The PDK used here is IHP SG13G2 with a modified .lib file: the timing, capacitance and power values were changed, while the .lef, .gds and wire RC files are unchanged. All results below are for the modified .lib, and differ from what the original PDK gives.

==> config.mk <==
export PLATFORM = ihp-sg13g2
export DESIGN_NAME = accum_readout
export DESIGN_NICKNAME = d
export VERILOG_FILES = /design/src/rtl/accum_readout.sv
export SDC_FILE = /design/constraint.sdc
export NUM_CORES = 1
export LEC_CHECK = 0
export ABC_AREA = 0
export BUFFER_PORTS_ARGS = -buffer_cell sg13g2_buf_2
export CORE_MARGIN = 20
export CORE_UTILIZATION = 55
export DETAILED_ROUTE_END_ITERATION = 12
export LIB_FILES = /design/modified/sg13g2_stdcell_typ_1p20V_25C.lib
export PLACE_DENSITY_LB_ADDON = 0.2
export SLEW_MARGIN = 20
export SYNTH_ARGS = -nofsm -noshare
export SYNTH_HDL_FRONTEND = slang
export SYNTH_SLANG_ARGS = --single-unit
==> constraint.sdc <==
create_clock -name clk -period 2.5 [get_ports clk]
set_clock_uncertainty 0.1 [all_clocks]
set_input_delay 0 -clock clk [delete_from_list [all_inputs] [get_ports clk]]
set_output_delay 0 -clock clk [all_outputs]
set_load 0.01 [all_outputs]
==> src/rtl/accum_readout.sv <==
// accum_readout: snapshots the accumulator sum once per enable-qualified window
// and streams the per-window delta plus a saturation flag through a 2-deep
// first-word-fall-through buffer. Windows that find the buffer full are counted.
// Optional feature macro: ACCUM_READOUT_AUTOCLR_EN (clear request on saturation).
module accum_readout #(
    parameter int WINDOW = 16,
    parameter int CNT_W  = 8
) (
    input  logic             clk,
    input  logic             rst,
    input  logic [15:0]      sum_in,
    input  logic             enable,
    output logic [15:0]      out_data,
    output logic             out_sat,
    output logic             out_valid,
    input  logic             out_ready,
    output logic [CNT_W-1:0] drop_cnt,
    output logic             acc_clr
);

    localparam int DATA_W = 16;
    localparam int WIN_W  = (WINDOW > 2) ? $clog2(WINDOW) : 1;

    typedef enum logic {
        IDLE = 1'b0,
        RUN  = 1'b1
    } state_t;

    state_t             state;
    state_t             state_nxt;
    logic [WIN_W-1:0]   win_cnt;
    logic [DATA_W-1:0]  prev_snap;

    // snapshot stage (combinational view of the current cycle)
    logic               run_p0;
    logic               snap_p0;
    logic               sat_p0;
    logic [DATA_W-1:0]  delta_p0;

    // buffer storage and bookkeeping
    logic [DATA_W-1:0]  mem_data [2];
    logic               mem_sat  [2];
    logic               wr_ptr;
    logic               rd_ptr;
    logic [1:0]         count;
    logic               full;
    logic               pop;
    logic               push;
    logic               drop;

    // Drop counter holds at all-ones instead of wrapping.
    function automatic logic [CNT_W-1:0] sat_inc(input logic [CNT_W-1:0] v);
        return (&v) ? v : v + CNT_W'(1);
    endfunction

    // Next-state logic: RUN for exactly the cycles in which enable is high.
    always_comb begin
        state_nxt = state;
        case (state)
            IDLE:    if (enable)  state_nxt = RUN;
            RUN:     if (!enable) state_nxt = IDLE;
            default: state_nxt = IDLE;
        endcase
    end

    assign run_p0   = (state_nxt == RUN);
    assign snap_p0  = run_p0 && (win_cnt == WIN_W'(WINDOW - 1));
    assign sat_p0   = (sum_in == {DATA_W{1'b1}});
    assign delta_p0 = sum_in - prev_snap;

    assign full      = (count == 2'd2);
    assign out_valid = (count != 2'd0);
    // An entry pushed this cycle is not yet visible, so it cannot be popped.
    assign pop       = out_valid && out_ready;
    assign push      = snap_p0 && (!full || pop);
    assign drop      = snap_p0 && full && !pop;

    assign out_data  = out_valid ? mem_data[rd_ptr] : '0;
    assign out_sat   = out_valid ? mem_sat[rd_ptr]  : 1'b0;

    // Control state: FSM, window counter, previous snapshot, buffer pointers, drops.
    always_ff @(posedge clk or posedge rst) begin
        if (rst) begin
            state     <= IDLE;
            win_cnt   <= '0;
            prev_snap <= '0;
            wr_ptr    <= 1'b0;
            rd_ptr    <= 1'b0;
            count     <= 2'd0;
            drop_cnt  <= '0;
        end else begin
            state <= state_nxt;
            if (snap_p0) begin
                win_cnt <= '0;
`ifdef ACCUM_READOUT_AUTOCLR_EN
                prev_snap <= sat_p0 ? '0 : sum_in;
`else
                prev_snap <= sum_in;
`endif
            end else if (run_p0) begin
                win_cnt <= win_cnt + WIN_W'(1);
            end
            if (push) wr_ptr <= ~wr_ptr;
            if (pop)  rd_ptr <= ~rd_ptr;
            case ({push, pop})
                2'b10:   count <= count + 2'd1;
                2'b01:   count <= count - 2'd1;
                default: count <= count;
            endcase
            if (drop) drop_cnt <= sat_inc(drop_cnt);
        end
    end

    // Buffer payload is data only; validity comes from count, so no reset needed.
    always_ff @(posedge clk) begin
        if (push) begin
            mem_data[wr_ptr] <= delta_p0;
            mem_sat[wr_ptr]  <= sat_p0;
        end
    end

`ifdef ACCUM_READOUT_AUTOCLR_EN
    // One-cycle clear request following a saturated snapshot.
    always_ff @(posedge clk or posedge rst) begin
        if (rst) acc_clr <= 1'b0;
        else     acc_clr <= snap_p0 && sat_p0;
    end
`else
    assign acc_clr = 1'b0;
`endif

endmodule
==> ihp-sg13g2_excerpts/config.mk <==
# From ihp-sg13g2/config.mk (excerpt)
# The design's config.mk overrides what is set with ?=.
export DONT_USE_CELLS += \
sg13g2_lgcp_1 \
sg13g2_sighold \
sg13g2_slgcp_1 \
sg13g2_dfrbp_2
export IO_PLACER_V ?= Metal2
export IO_PLACER_H ?= Metal3
export CORE_MARGIN ?= 17.5
export PLACE_DENSITY ?= 0.65
export MIN_ROUTING_LAYER    ?= Metal2
export MAX_ROUTING_LAYER    ?= Metal5
==> ihp-sg13g2_excerpts/tech.lef <==
# From ihp-sg13g2/lef/sg13g2_tech.lef (excerpt)
LAYER Metal2
  TYPE ROUTING ;
  DIRECTION VERTICAL ;
  PITCH 0.48 ;
  WIDTH 0.20 ;
END Metal2
LAYER Metal3
  TYPE ROUTING ;
  DIRECTION HORIZONTAL ;
  PITCH 0.42 ;
  WIDTH 0.20 ;
END Metal3
LAYER Metal4
  TYPE ROUTING ;
  DIRECTION VERTICAL ;
  PITCH 0.48 ;
  WIDTH 0.20 ;
END Metal4
LAYER Metal5
  TYPE ROUTING ;
  DIRECTION HORIZONTAL ;
  PITCH 0.42 ;
  WIDTH 0.20 ;
END Metal5
# From ihp-sg13g2/lef/sg13g2_stdcell.lef (excerpt)
SITE CoreSite
  CLASS CORE ;
  SIZE 0.48 BY 3.78 ;
END CoreSite
==> ihp-sg13g2_excerpts/setRC.tcl <==
# From ihp-sg13g2/setRC.tcl (excerpt)
# Resistance in kohm and capacitance in pF, per um of wire. Final timing uses extracted values instead.
set_layer_rc -layer Metal2 -resistance 2.53519E-03 -capacitance 1.69121E-04
set_layer_rc -layer Metal3 -resistance 1.54329E-03 -capacitance 1.82832E-04
set_layer_rc -layer Metal4 -resistance 6.31424E-04 -capacitance 1.66454E-04
set_layer_rc -layer Metal5 -resistance 6.84051E-04 -capacitance 8.57431E-05
set_wire_rc -signal -resistance 2.07259E-03 -capacitance 1.73072E-04
set_wire_rc -clock -resistance 2.48603E-03 -capacitance 1.44812E-04
==> ihp-sg13g2_excerpts/modified/cells.lib <==
/* Modified .lib (not the original IHP SG13G2 values) */
/* Excerpt of the modified library that the flow read. It holds, for a selection of cell families,
   the type with the most total area after synthesis. Some cells of the worst setup path after
   synthesis are included. Some of that path's arcs have their delay table, with only the index
   points near the path's slews and loads. Of an arc's conditions, only those that set its delay on
   the path are kept. Further tables are examples, with their first few index points only.
   Everything else is left out. */
/* /design/modified/sg13g2_stdcell_typ_1p20V_25C.lib (modified) */
library (sg13g2_stdcell_typ_1p20V_25C) {
  delay_model : table_lookup;
  capacitive_load_unit (1,pf);
  leakage_power_unit : "1pW";
  time_unit : "1ns";
  voltage_unit : "1V";
  nom_voltage : 1.2;
  power_lut_template (POWER_7x7ds1) {
    variable_1 : input_transition_time;
    variable_2 : total_output_net_capacitance;
  }
  lu_table_template (TIMING_DELAY_7x7ds1) {
    variable_1 : input_net_transition;
    variable_2 : total_output_net_capacitance;
  }
  power_lut_template (passive_POWER_7x1ds1) {
    variable_1 : input_transition_time;
  }
  cell (sg13g2_a21oi_1) {
    area : 9.072;
    cell_leakage_power : 209.493;
    pin (Y) {
      direction : "output";
      function : "!((A1*A2)+B1)";
    }
    pin (A1) {
      direction : "input";
      capacitance : 0.00355643;
    }
    pin (A2) {
      direction : "input";
      capacitance : 0.0035984;
    }
    pin (B1) {
      direction : "input";
      capacitance : 0.00339638;
    }
  }
  cell (sg13g2_a221oi_1) {
    area : 14.5152;
    pin (Y) {
      direction : "output";
      function : "!((A1*A2)+(B1*B2)+C1)";
      timing () {
        related_pin : "C1";
        timing_sense : negative_unate;
        timing_type : combinational;
        when : "(!A1 * !A2 * B1 * !B2)";
        cell_fall (TIMING_DELAY_7x7ds1) {
          index_1 ("0.0186, 0.0966, 0.174");
          index_2 ("0.001, 0.0234");
          values ( \
            "0.0249144, 0.0758925", \
            "0.0497437, 0.12201", \
            "0.0631552, 0.156764" \
          );
        }
      }
    }
    pin (A1) {
      direction : "input";
      capacitance : 0.00350053;
    }
    pin (A2) {
      direction : "input";
      capacitance : 0.00354291;
    }
    pin (B1) {
      direction : "input";
      capacitance : 0.00345095;
    }
    pin (B2) {
      direction : "input";
      capacitance : 0.0035643;
    }
    pin (C1) {
      direction : "input";
      capacitance : 0.00336996;
    }
  }
  cell (sg13g2_and2_1) {
    area : 9.072;
    cell_leakage_power : 140.362;
    pin (X) {
      direction : "output";
      function : "(A*B)";
      timing () {
        related_pin : "A";
        timing_sense : positive_unate;
        timing_type : combinational;
        cell_rise (TIMING_DELAY_7x7ds1) {
          index_1 ("0.0186, 0.0966, 0.174");
          index_2 ("0.001, 0.0234, 0.039");
          values ( \
            "0.0596677, 0.121574, 0.160907", \
            "0.0886385, 0.151421, 0.190685", \
            "0.10765, 0.171176, 0.210643" \
          );
        }
      }
    }
    pin (A) {
      direction : "input";
      capacitance : 0.00330533;
    }
    pin (B) {
      direction : "input";
      capacitance : 0.00329696;
    }
  }
  cell (sg13g2_buf_1) {
    area : 7.2576;
    cell_leakage_power : 201.88;
    pin (X) {
      direction : "output";
      function : "A";
    }
    pin (A) {
      direction : "input";
      capacitance : 0.00237656;
    }
  }
  cell (sg13g2_buf_2) {
    area : 9.072;
    pin (X) {
      direction : "output";
      function : "A";
      timing () {
        related_pin : "A";
        timing_sense : positive_unate;
        timing_type : combinational;
        cell_fall (TIMING_DELAY_7x7ds1) {
          index_1 ("0.0186, 0.0966");
          index_2 ("0.001, 0.0468, 0.078");
          values ( \
            "0.052501, 0.105408, 0.135627", \
            "0.0837027, 0.137728, 0.16802" \
          );
        }
      }
    }
    pin (A) {
      direction : "input";
      capacitance : 0.00275022;
    }
  }
  cell (sg13g2_dfrbpq_1) {
    area : 48.9888;
    cell_leakage_power : 770.879;
    pin (Q) {
      direction : "output";
      function : "IQ";
      timing () {
        related_pin : "CLK";
        timing_sense : non_unate;
        timing_type : rising_edge;
        cell_rise (TIMING_DELAY_7x7ds1) {
          index_1 ("0.0186, 0.0966");
          index_2 ("0.001, 0.0234");
          values ( \
            "0.151623, 0.214909", \
            "0.188067, 0.251911" \
          );
        }
      }
    }
    pin (CLK) {
      direction : "input";
      capacitance : 0.00415452;
      internal_power () {
        rise_power (passive_POWER_7x1ds1) {
          index_1 ("0.0186, 0.0966, 0.174");
          values ( \
            "0.0123724, 0.0119398, 0.0119693" \
          );
        }
      }
    }
    pin (D) {
      direction : "input";
      capacitance : 0.00212943;
    }
    pin (RESET_B) {
      direction : "input";
      capacitance : 0.00762999;
    }
    ff (IQ,IQN) {
      clear : "RESET_B'";
      clocked_on : "CLK";
      next_state : "D";
    }
  }
  cell (sg13g2_inv_1) {
    area : 5.4432;
    cell_leakage_power : 68.6735;
    pin (Y) {
      direction : "output";
      function : "!(A)";
      timing () {
        related_pin : "A";
        timing_sense : negative_unate;
        timing_type : combinational;
        cell_rise (TIMING_DELAY_7x7ds1) {
          index_1 ("0.0186, 0.0966, 0.174");
          index_2 ("0.001, 0.0234, 0.039");
          values ( \
            "0.0162461, 0.0670686, 0.101228", \
            "0.0314684, 0.100629, 0.13615", \
            "0.0390728, 0.127214, 0.166877" \
          );
        }
      }
    }
    pin (A) {
      direction : "input";
      capacitance : 0.00418648;
    }
  }
  cell (sg13g2_mux2_1) {
    area : 18.144;
    cell_leakage_power : 243.876;
    pin (X) {
      direction : "output";
      function : "(!S*A0)+(S*A1)";
      timing () {
        related_pin : "A0";
        timing_sense : positive_unate;
        timing_type : combinational;
        cell_rise (TIMING_DELAY_7x7ds1) {
          index_1 ("0.0186, 0.0966");
          index_2 ("0.001, 0.0234");
          values ( \
            "0.068431, 0.1296", \
            "0.0991918, 0.160649" \
          );
        }
      }
    }
    pin (A0) {
      direction : "input";
      capacitance : 0.00300299;
    }
    pin (A1) {
      direction : "input";
      capacitance : 0.00311538;
    }
    pin (S) {
      direction : "input";
      capacitance : 0.00545433;
    }
  }
  cell (sg13g2_nand2_1) {
    area : 7.2576;
    cell_leakage_power : 151.929;
    pin (Y) {
      direction : "output";
      function : "!(A*B)";
      internal_power () {
        related_pin : "B";
        rise_power (POWER_7x7ds1) {
          index_1 ("0.0186, 0.0966");
          index_2 ("0.001, 0.0234");
          values ( \
            "0.00224424, 0.00241398", \
            "0.00206872, 0.00225736" \
          );
        }
      }
    }
    pin (A) {
      direction : "input";
      capacitance : 0.00427118;
    }
    pin (B) {
      direction : "input";
      capacitance : 0.00440762;
    }
  }
  cell (sg13g2_nand3_1) {
    area : 9.072;
    pin (Y) {
      direction : "output";
      function : "!(A*B*C)";
      timing () {
        related_pin : "B";
        timing_sense : negative_unate;
        timing_type : combinational;
        cell_rise (TIMING_DELAY_7x7ds1) {
          index_1 ("0.0186, 0.0966, 0.174");
          index_2 ("0.001, 0.0234");
          values ( \
            "0.0162455, 0.0512024", \
            "0.0313759, 0.0750327", \
            "0.0396717, 0.0942728" \
          );
        }
      }
    }
    pin (A) {
      direction : "input";
      capacitance : 0.00426206;
    }
    pin (B) {
      direction : "input";
      capacitance : 0.00445405;
    }
    pin (C) {
      direction : "input";
      capacitance : 0.00440917;
    }
  }
  cell (sg13g2_nor2_1) {
    area : 7.2576;
    cell_leakage_power : 129.361;
    pin (Y) {
      direction : "output";
      function : "!(A+B)";
    }
    pin (A) {
      direction : "input";
      capacitance : 0.00383126;
    }
    pin (B) {
      direction : "input";
      capacitance : 0.00367802;
    }
  }
  cell (sg13g2_nor4_1) {
    area : 10.8864;
    pin (Y) {
      direction : "output";
      function : "!(A+B+C+D)";
      timing () {
        related_pin : "B";
        timing_sense : negative_unate;
        timing_type : combinational;
        cell_rise (TIMING_DELAY_7x7ds1) {
          index_1 ("0.0186, 0.0966, 0.174");
          index_2 ("0.001, 0.0234");
          values ( \
            "0.103205, 0.351369", \
            "0.126513, 0.37582", \
            "0.142099, 0.395353" \
          );
        }
      }
    }
    pin (A) {
      direction : "input";
      capacitance : 0.0037633;
    }
    pin (B) {
      direction : "input";
      capacitance : 0.00378378;
    }
    pin (C) {
      direction : "input";
      capacitance : 0.00374514;
    }
    pin (D) {
      direction : "input";
      capacitance : 0.00356906;
    }
  }
  cell (sg13g2_o21ai_1) {
    area : 9.072;
    cell_leakage_power : 212.755;
    pin (Y) {
      direction : "output";
      function : "!((A1+A2)*B1)";
      timing () {
        related_pin : "A1";
        timing_sense : negative_unate;
        timing_type : combinational;
        cell_rise (TIMING_DELAY_7x7ds1) {
          index_1 ("0.0186, 0.0966");
          index_2 ("0.001, 0.0234, 0.039");
          values ( \
            "0.0594889, 0.199028, 0.294576", \
            "0.08486, 0.227868, 0.323668" \
          );
        }
      }
      internal_power () {
        related_pin : "B1";
        rise_power (POWER_7x7ds1) {
          index_1 ("0.0186, 0.0966");
          index_2 ("0.001, 0.0234");
          values ( \
            "0.00141543, 0.00184466", \
            "0.00128725, 0.0016474" \
          );
        }
      }
    }
    pin (A1) {
      direction : "input";
      capacitance : 0.00394471;
    }
    pin (A2) {
      direction : "input";
      capacitance : 0.0039085;
    }
    pin (B1) {
      direction : "input";
      capacitance : 0.00375527;
    }
  }
  cell (sg13g2_or4_1) {
    area : 14.5152;
    cell_leakage_power : 150.172;
    pin (X) {
      direction : "output";
      function : "(A+B+C+D)";
    }
    pin (A) {
      direction : "input";
      capacitance : 0.00341596;
    }
    pin (B) {
      direction : "input";
      capacitance : 0.00329624;
    }
    pin (C) {
      direction : "input";
      capacitance : 0.00325299;
    }
    pin (D) {
      direction : "input";
      capacitance : 0.00314462;
    }
  }
  cell (sg13g2_or4_2) {
    area : 16.3296;
    pin (X) {
      direction : "output";
      function : "(A+B+C+D)";
      timing () {
        related_pin : "A";
        timing_sense : positive_unate;
        timing_type : combinational;
        cell_rise (TIMING_DELAY_7x7ds1) {
          index_1 ("0.0966, 0.174, 0.3294");
          index_2 ("0.001, 0.0468");
          values ( \
            "0.0800143, 0.129331", \
            "0.101489, 0.151976", \
            "0.133514, 0.186943" \
          );
        }
      }
    }
    pin (A) {
      direction : "input";
      capacitance : 0.00338965;
    }
    pin (B) {
      direction : "input";
      capacitance : 0.00329357;
    }
    pin (C) {
      direction : "input";
      capacitance : 0.00325182;
    }
    pin (D) {
      direction : "input";
      capacitance : 0.00313904;
    }
  }
  cell (sg13g2_tiehi) {
    area : 7.2576;
    cell_leakage_power : 83.0345;
    pin (L_HI) {
      direction : "output";
      function : "1";
    }
  }
  cell (sg13g2_xnor2_1) {
    area : 14.5152;
    cell_leakage_power : 202.558;
    pin (Y) {
      direction : "output";
      function : "!(A^B)";
      timing () {
        related_pin : "A";
        timing_sense : non_unate;
        timing_type : combinational;
        cell_rise (TIMING_DELAY_7x7ds1) {
          index_1 ("0.0186, 0.0966, 0.174");
          index_2 ("0.001, 0.0234, 0.039");
          values ( \
            "0.041341, 0.141675, 0.210024", \
            "0.0622727, 0.166123, 0.234748", \
            "0.0752759, 0.187239, 0.256457" \
          );
        }
      }
    }
    pin (A) {
      direction : "input";
      capacitance : 0.00579044;
    }
    pin (B) {
      direction : "input";
      capacitance : 0.00524096;
    }
  }
}
# results with the modified .lib
---- Yosys cells after proc, flatten, opt, wreduce, memory -nomap -nowiden ----
Memory sizes are Yosys's and may differ from the RTL's.
Index checks and enable logic that the tools add are counted.
word-level totals
  word-level logic and storage cells ...... 42
  bits of input ports ..................... 20
  memories kept ........................... 2
  memory bits (writable) .................. 34
  register bits ........................... 32
  output and inout port bits .............. 27
memories
  name      depth  bits a word  read ports  clocked after memory_dff  wr ports  line  source
  mem_data  2      16           1           0                         1         41    logic [DATA_W-1:0] mem_data [2];
  mem_sat   2      1            1           0                         1         42    logic mem_sat [2];
operators by class
  $add $sub $neg .......................... 5
  reductions and logical operators ........ 13
  eq/ne operators ......................... 5
  multiplexer cells ....................... 8
  bitwise operators ....................... 3
operators with widths
  operator                number
  $eq A16 B16 Y1 const B  1
  $mux W16                1
  $sub A16 B16 Y16        1
  $add A8 B1 Y8 const B   1
  $mux W4                 2
  $reduce_and A8 Y1       1
  $reduce_bool A2 Y1      3
  $logic_and A1 B1 Y1     5
  $add A4 B1 Y4 const B   1
  $eq A2 B2 Y1 const B    2
  $eq A4 B4 Y1 const B    1
  $mux W1                 4
  $pmux W2 S2             1
  $not A1 Y1              3
  $add A2 B1 Y2 const B   1
  $eq A2 B1 Y1 const B    1
  $logic_not A1 Y1        2
  $reduce_and A2 Y1       1
  $sub A2 B1 Y2 const B   1
  $logic_or A1 B1 Y1      1

---- Longest topological paths before layout ----
  depth in word-level cells ............... 6
  mapped depth ............................ 12
  gate-level depth less buffers ........... 10

---- Least setup slack after synthesis ----
Ideal clock, no wire load.
  path kind ............................... flip-flop to flip-flop
  from .................................... register prev_snap[0]
  to ...................................... memory mem_data[0][15]
  clock period less this slack ............ 1.552 ns
  library setup time ...................... 0.112 ns
  path slack .............................. 0.948 ns
  arrival time ............................ 1.340 ns
  cell stages (with the launch flop) ...... 12
  data required time ...................... 2.288 ns
  path through ............................ dfrbpq_1 nor2b_2 a21o_1 a21o_1 or3_1 a22oi_1 nor4_1 or4_2 a221oi_1 buf_2 or4_1 nand3_1
on the way
  cells in the longest elaborated chain, start to end .. 1
RTL lines
  what                    line  source
  start, declared         32    logic [DATA_W-1:0] prev_snap;
  start signal, assigned  98    prev_snap <= sum_in;
  $sub A16 B16 Y16        69    assign delta_p0 = sum_in - prev_snap;
  end, declared           41
No other way between the ends.

---- Final worst setup path ----
  from .................................... register prev_snap[0]
  to ...................................... memory mem_data[1][15]
The elaborated chain is that of the path after synthesis.

---- Cells and area after synthesis, for the excerpt's cell types ----
instances and area
  cell type         number  area of all instances (um2)
  dfrbpq_1          66      3,233.3
  nand2_1           69      500.8
  o21ai_1           47      426.4
  xnor2_1           29      420.9
  a21oi_1           27      244.9
  mux2_1            12      217.7
  nor2_1            23      166.9
  buf_1             21      152.4
  inv_1             22      119.8
  nand3_1           13      117.9
  or4_1             6       87.1
  a221oi_1          4       58.1
  nor4_1            3       32.7
  buf_2             3       27.2
  and2_1            2       18.1
  or4_2             1       16.3
  tiehi             1       7.3
  other types (18)  78      894.5
  total             427     6,742.3

---- Cell delays on the worst setup path before layout ----
Ideal clock, no wire load.
launch
  path kind ............................... flip-flop to flip-flop
  clock arrival at the launching flip-flop .. 0.0000 ns
arcs
  cell type  timing arc  edge in and out  input transition (ns)  load capacitance (pF)  arc delay (ns)  arrival at the output (ns)
  dfrbpq_1   CLK -> Q    rise -> rise     0.0000                 0.0124                 0.1751          0.1751
  nor2b_2    B_N -> Y    rise -> rise     0.0591                 0.0128                 0.1240          0.2991
  a21o_1     A2 -> X     rise -> rise     0.0666                 0.0064                 0.1210          0.4200
  a21o_1     A1 -> X     rise -> rise     0.0415                 0.0072                 0.1097          0.5298
  or3_1      B -> X      rise -> rise     0.0446                 0.0080                 0.0622          0.5920
  a22oi_1    A1 -> Y     rise -> fall     0.0298                 0.0146                 0.1068          0.6987
  nor4_1     B -> Y      fall -> rise     0.1213                 0.0106                 0.2386          0.9374
  or4_2      A -> X      rise -> rise     0.2221                 0.0035                 0.1142          1.0515
  a221oi_1   C1 -> Y     rise -> fall     0.0207                 0.0027                 0.0295          1.0810
  buf_2      A -> X      fall -> fall     0.0722                 0.0284                 0.1060          1.1870
  or4_1      B -> X      fall -> fall     0.0484                 0.0043                 0.1328          1.3198
  nand3_1    B -> Y      fall -> rise     0.0301                 0.0021                 0.0203          1.3401
at the end point
  arrival time ............................ 1.3401 ns
  data required time ...................... 2.2877 ns
  path slack .............................. 0.9476 ns

# results with the modified .lib
==> metrics <==
min-delay worst type=in -> reg; worst slew pin tran=0.4980 ns; failing checks=fanout limit; GPL Wtd Cong=0.5090; DP Worst Slack=0.6338 ns; Well Taps=0; #FFs+latches synth=66; Max Cap Viol=0; Final Worst Setup Slack=0.6139 ns; unrepaired setup endpoints after global routing=no; fin crit period=1.886 ns; detailed-route DRC error count=0; largest net degree at the start of global routing=17; via count of the first global-routing pass=3,108; Fmax=530.2 MHz; final core area utilization=69.25%; routed via count=3,098; DP HPWL=8749 um; most common cell after layout, fill and taps aside=nand2_1; total grt overflow=0; routed len/inst=20.87 um; Critical Path, Cell by Cell=nor2b_2 > a21o_1 > a21o_1 > or3_1 > a22oi_1 > nor4_1 > or4_2 > a221oi_1 > or4_1 > nand3_1; initial antenna violation count=0; Mean Syn Cell Area=15.79 um2; Top cell by count, worst path=a21o_1; Critical Path RT=2.58 ns; IO Port Bufs=45; Comb pwr share=26.3%; Final Instance Area=0.008092 mm2; Vias/cell=5.612; io pins=47; CP Data Arrival Time=1.96 ns; H-Tree Depth=4; Lkg Pwr=0.4038 uW; Internal=3115 uW; Placement Cell Area=0.007314 mm2; Nets=560; antenna-violating nets left=0; dominant cell type by area after synthesis=dfrbpq_1; clock slew at reported path FFs=0.03 ns; Clock Latency Late Sink=0.29 ns; GRT Overall Usage=7.305%; Worst path max stage delay=0.33 ns; top_reg_cell synth=dfrbpq_1; Final Hold Viols=0; Num Clock Sinks=66; clock share of power=19.2%; Diodes inserted=0; Die Wd=150.7 um; core area=0.01168 mm2; Die ar.=0.02272 mm2; yosys warns=1; slowest cell on the critical path=a221oi_1; clock tree buffer depth=2; share of post-route cells with drive strength above 1=13.22%; register area share after synthesis=47.96%; Max VDD drop=6605 uV; final setup fails=0; Seq pwr share=54.6%; first-pass GRT wire length=18,400 um; Switch Pwr=1220 uW; post-route setup TNS=0 ns; P per Cell Area=535.8 mW/mm2; starting density of the core=57.70%; wirelength, routed=11,520 um; top cells by area, synth=dfrbpq_1 48%, nand2_1 7.4%, o21ai_1 6.3%; max_slew headroom=80.14%; Pre-Repair DR Iteration Count=4; Gate Count Post-Synth=427; Final period util=75.44%; Post-Layout Cell Count=552; max-fanout violation count=1; chip height=150.7 um; Post-CTS Setup Bufs=0; DR iter-0 viols=181; CP max FO=8; Max Slew Vio Count=0; post-synth cell types=35; most frequent cells in the layout=69 x nand2_1, 66 x dfrbpq_1, 47 x o21ai_1; num rows=28; placed insts=502; Yosys top cell area share=47.96%; P&R area growth vs syn=20.02%; Crit Path Class=reg -> reg; CTS tree=built; clock root buffer=buf_4; Worst setup EP type=register; run status=complete, but fails checks; post-synthesis cell area=0.006742 mm2; Sw Share=28.13%; CTS Buf Count=17; Startpoint Class=register
## layout make-up
type / count / area (um2)
multi-input combinational: 310 / 3124
sequential: 66 / 3233
fill: 582 / 3593
inverter: 22 / 119.8
clock inverter: 14 / 76.20
tie: 35 / 254.0
clock buffer: 17 / 391.9
timing repair buffer: 88 / 892.7
## worst max-delay path, delay by kind of cell, from the launching register on
kind,cells,cell delay (ns)
AOI/OAI and AO/OA,4,0.78
and+or+nand+nor,6,0.70
DFF,1,0.20
## metal layers
metal / global-route usage (%) / up-vias / wire [um] / share of wire [%]
Metal1: - / 1675 / - / -
Metal5: 0 / - / 0 / 0
Metal4: 0 / 0 / 124 / 1.1
Metal2: 18.98 / 1388 / 6429 / 56
Metal3: 11.15 / 35 / 4966 / 43
## cell usage after synthesis (all sizes together) (7+ instances only)
| cell type | n |
|---|---|
| a21oi | 28 |
| buf | 27 |
| dfrbpq | 66 |
| inv | 22 |
| mux2 | 13 |
| nand2 | 69 |
| nand2b | 25 |
| nand3 | 13 |
| nor2 | 23 |
| nor2b | 10 |
| nor3 | 10 |
| o21ai | 47 |
| or4 | 7 |
| xnor2 | 29 |
| xor2 | 9 |
## logic make-up (layout without fill, tap and decap cells)
group / after synthesis / in the layout / synth area share, %
DFF: 66 / 66 / 47.96
muxes: 13 / 13 / 3.525
other: 2 / 35 / 0.2153
AOI/OAI and AO/OA: 85 / 85 / 12.14
and+or+nand+nor: 174 / 174 / 22.50
buffers and inverters: 49 / 141 / 5.490
xor gates and xnor gates: 38 / 38 / 8.181
## flip-flops by register name, summed over array words and instances (netlist names)
register   flops
mem_data      32
prev_snap     16
drop_cnt       8
win_cnt        4
count          2
mem_sat        2
rd_ptr         1
wr_ptr         1
## through the flow
stage	power, uW	hold slack, ns
final	4335	0.06372
after global routing	4549	0.04512
after CTS	4356	0.04970
after detailed placement	3501	0.04701
after global placement	3457	0.03647
after floorplan	3248	-0.03505
## power groups by stage
stage	Sequential (uW)	Clock, uW	Combinational [uW]
after CTS	2370	842	1140
after global placement	2370	0	1090
after global routing	2400	892	1260
final	2370	830	1140
after detailed placement	2380	0	1120
after floorplan	2310	0	940
## path summary, 6_finish.rpt
kind / startpoint / to / slack (ns) / depth (start not counted)
setup / recovery: prev_snap[0] / mem_data[1][15] / 0.61 / 10
hold / removal: enable / win_cnt[0] / 0.06 / 3
setup reg to reg: prev_snap[0] / mem_data[1][15] / 0.61 / 10
hold reg to reg: mem_data[1][6] / mem_data[1][6] / 0.16 / 2
max in group asynchronous: rst / wr_ptr / 1.71 / 4
min in group asynchronous: rst / drop_cnt[3] / 0.26 / 3
## what timing repair did
item,4_1_cts,5_1_grt
hold endpoints to repair,63,0
hold buffers,19,0
gates resized for setup,0,0
No activity file was read; power rests on OpenSTA's default activity.
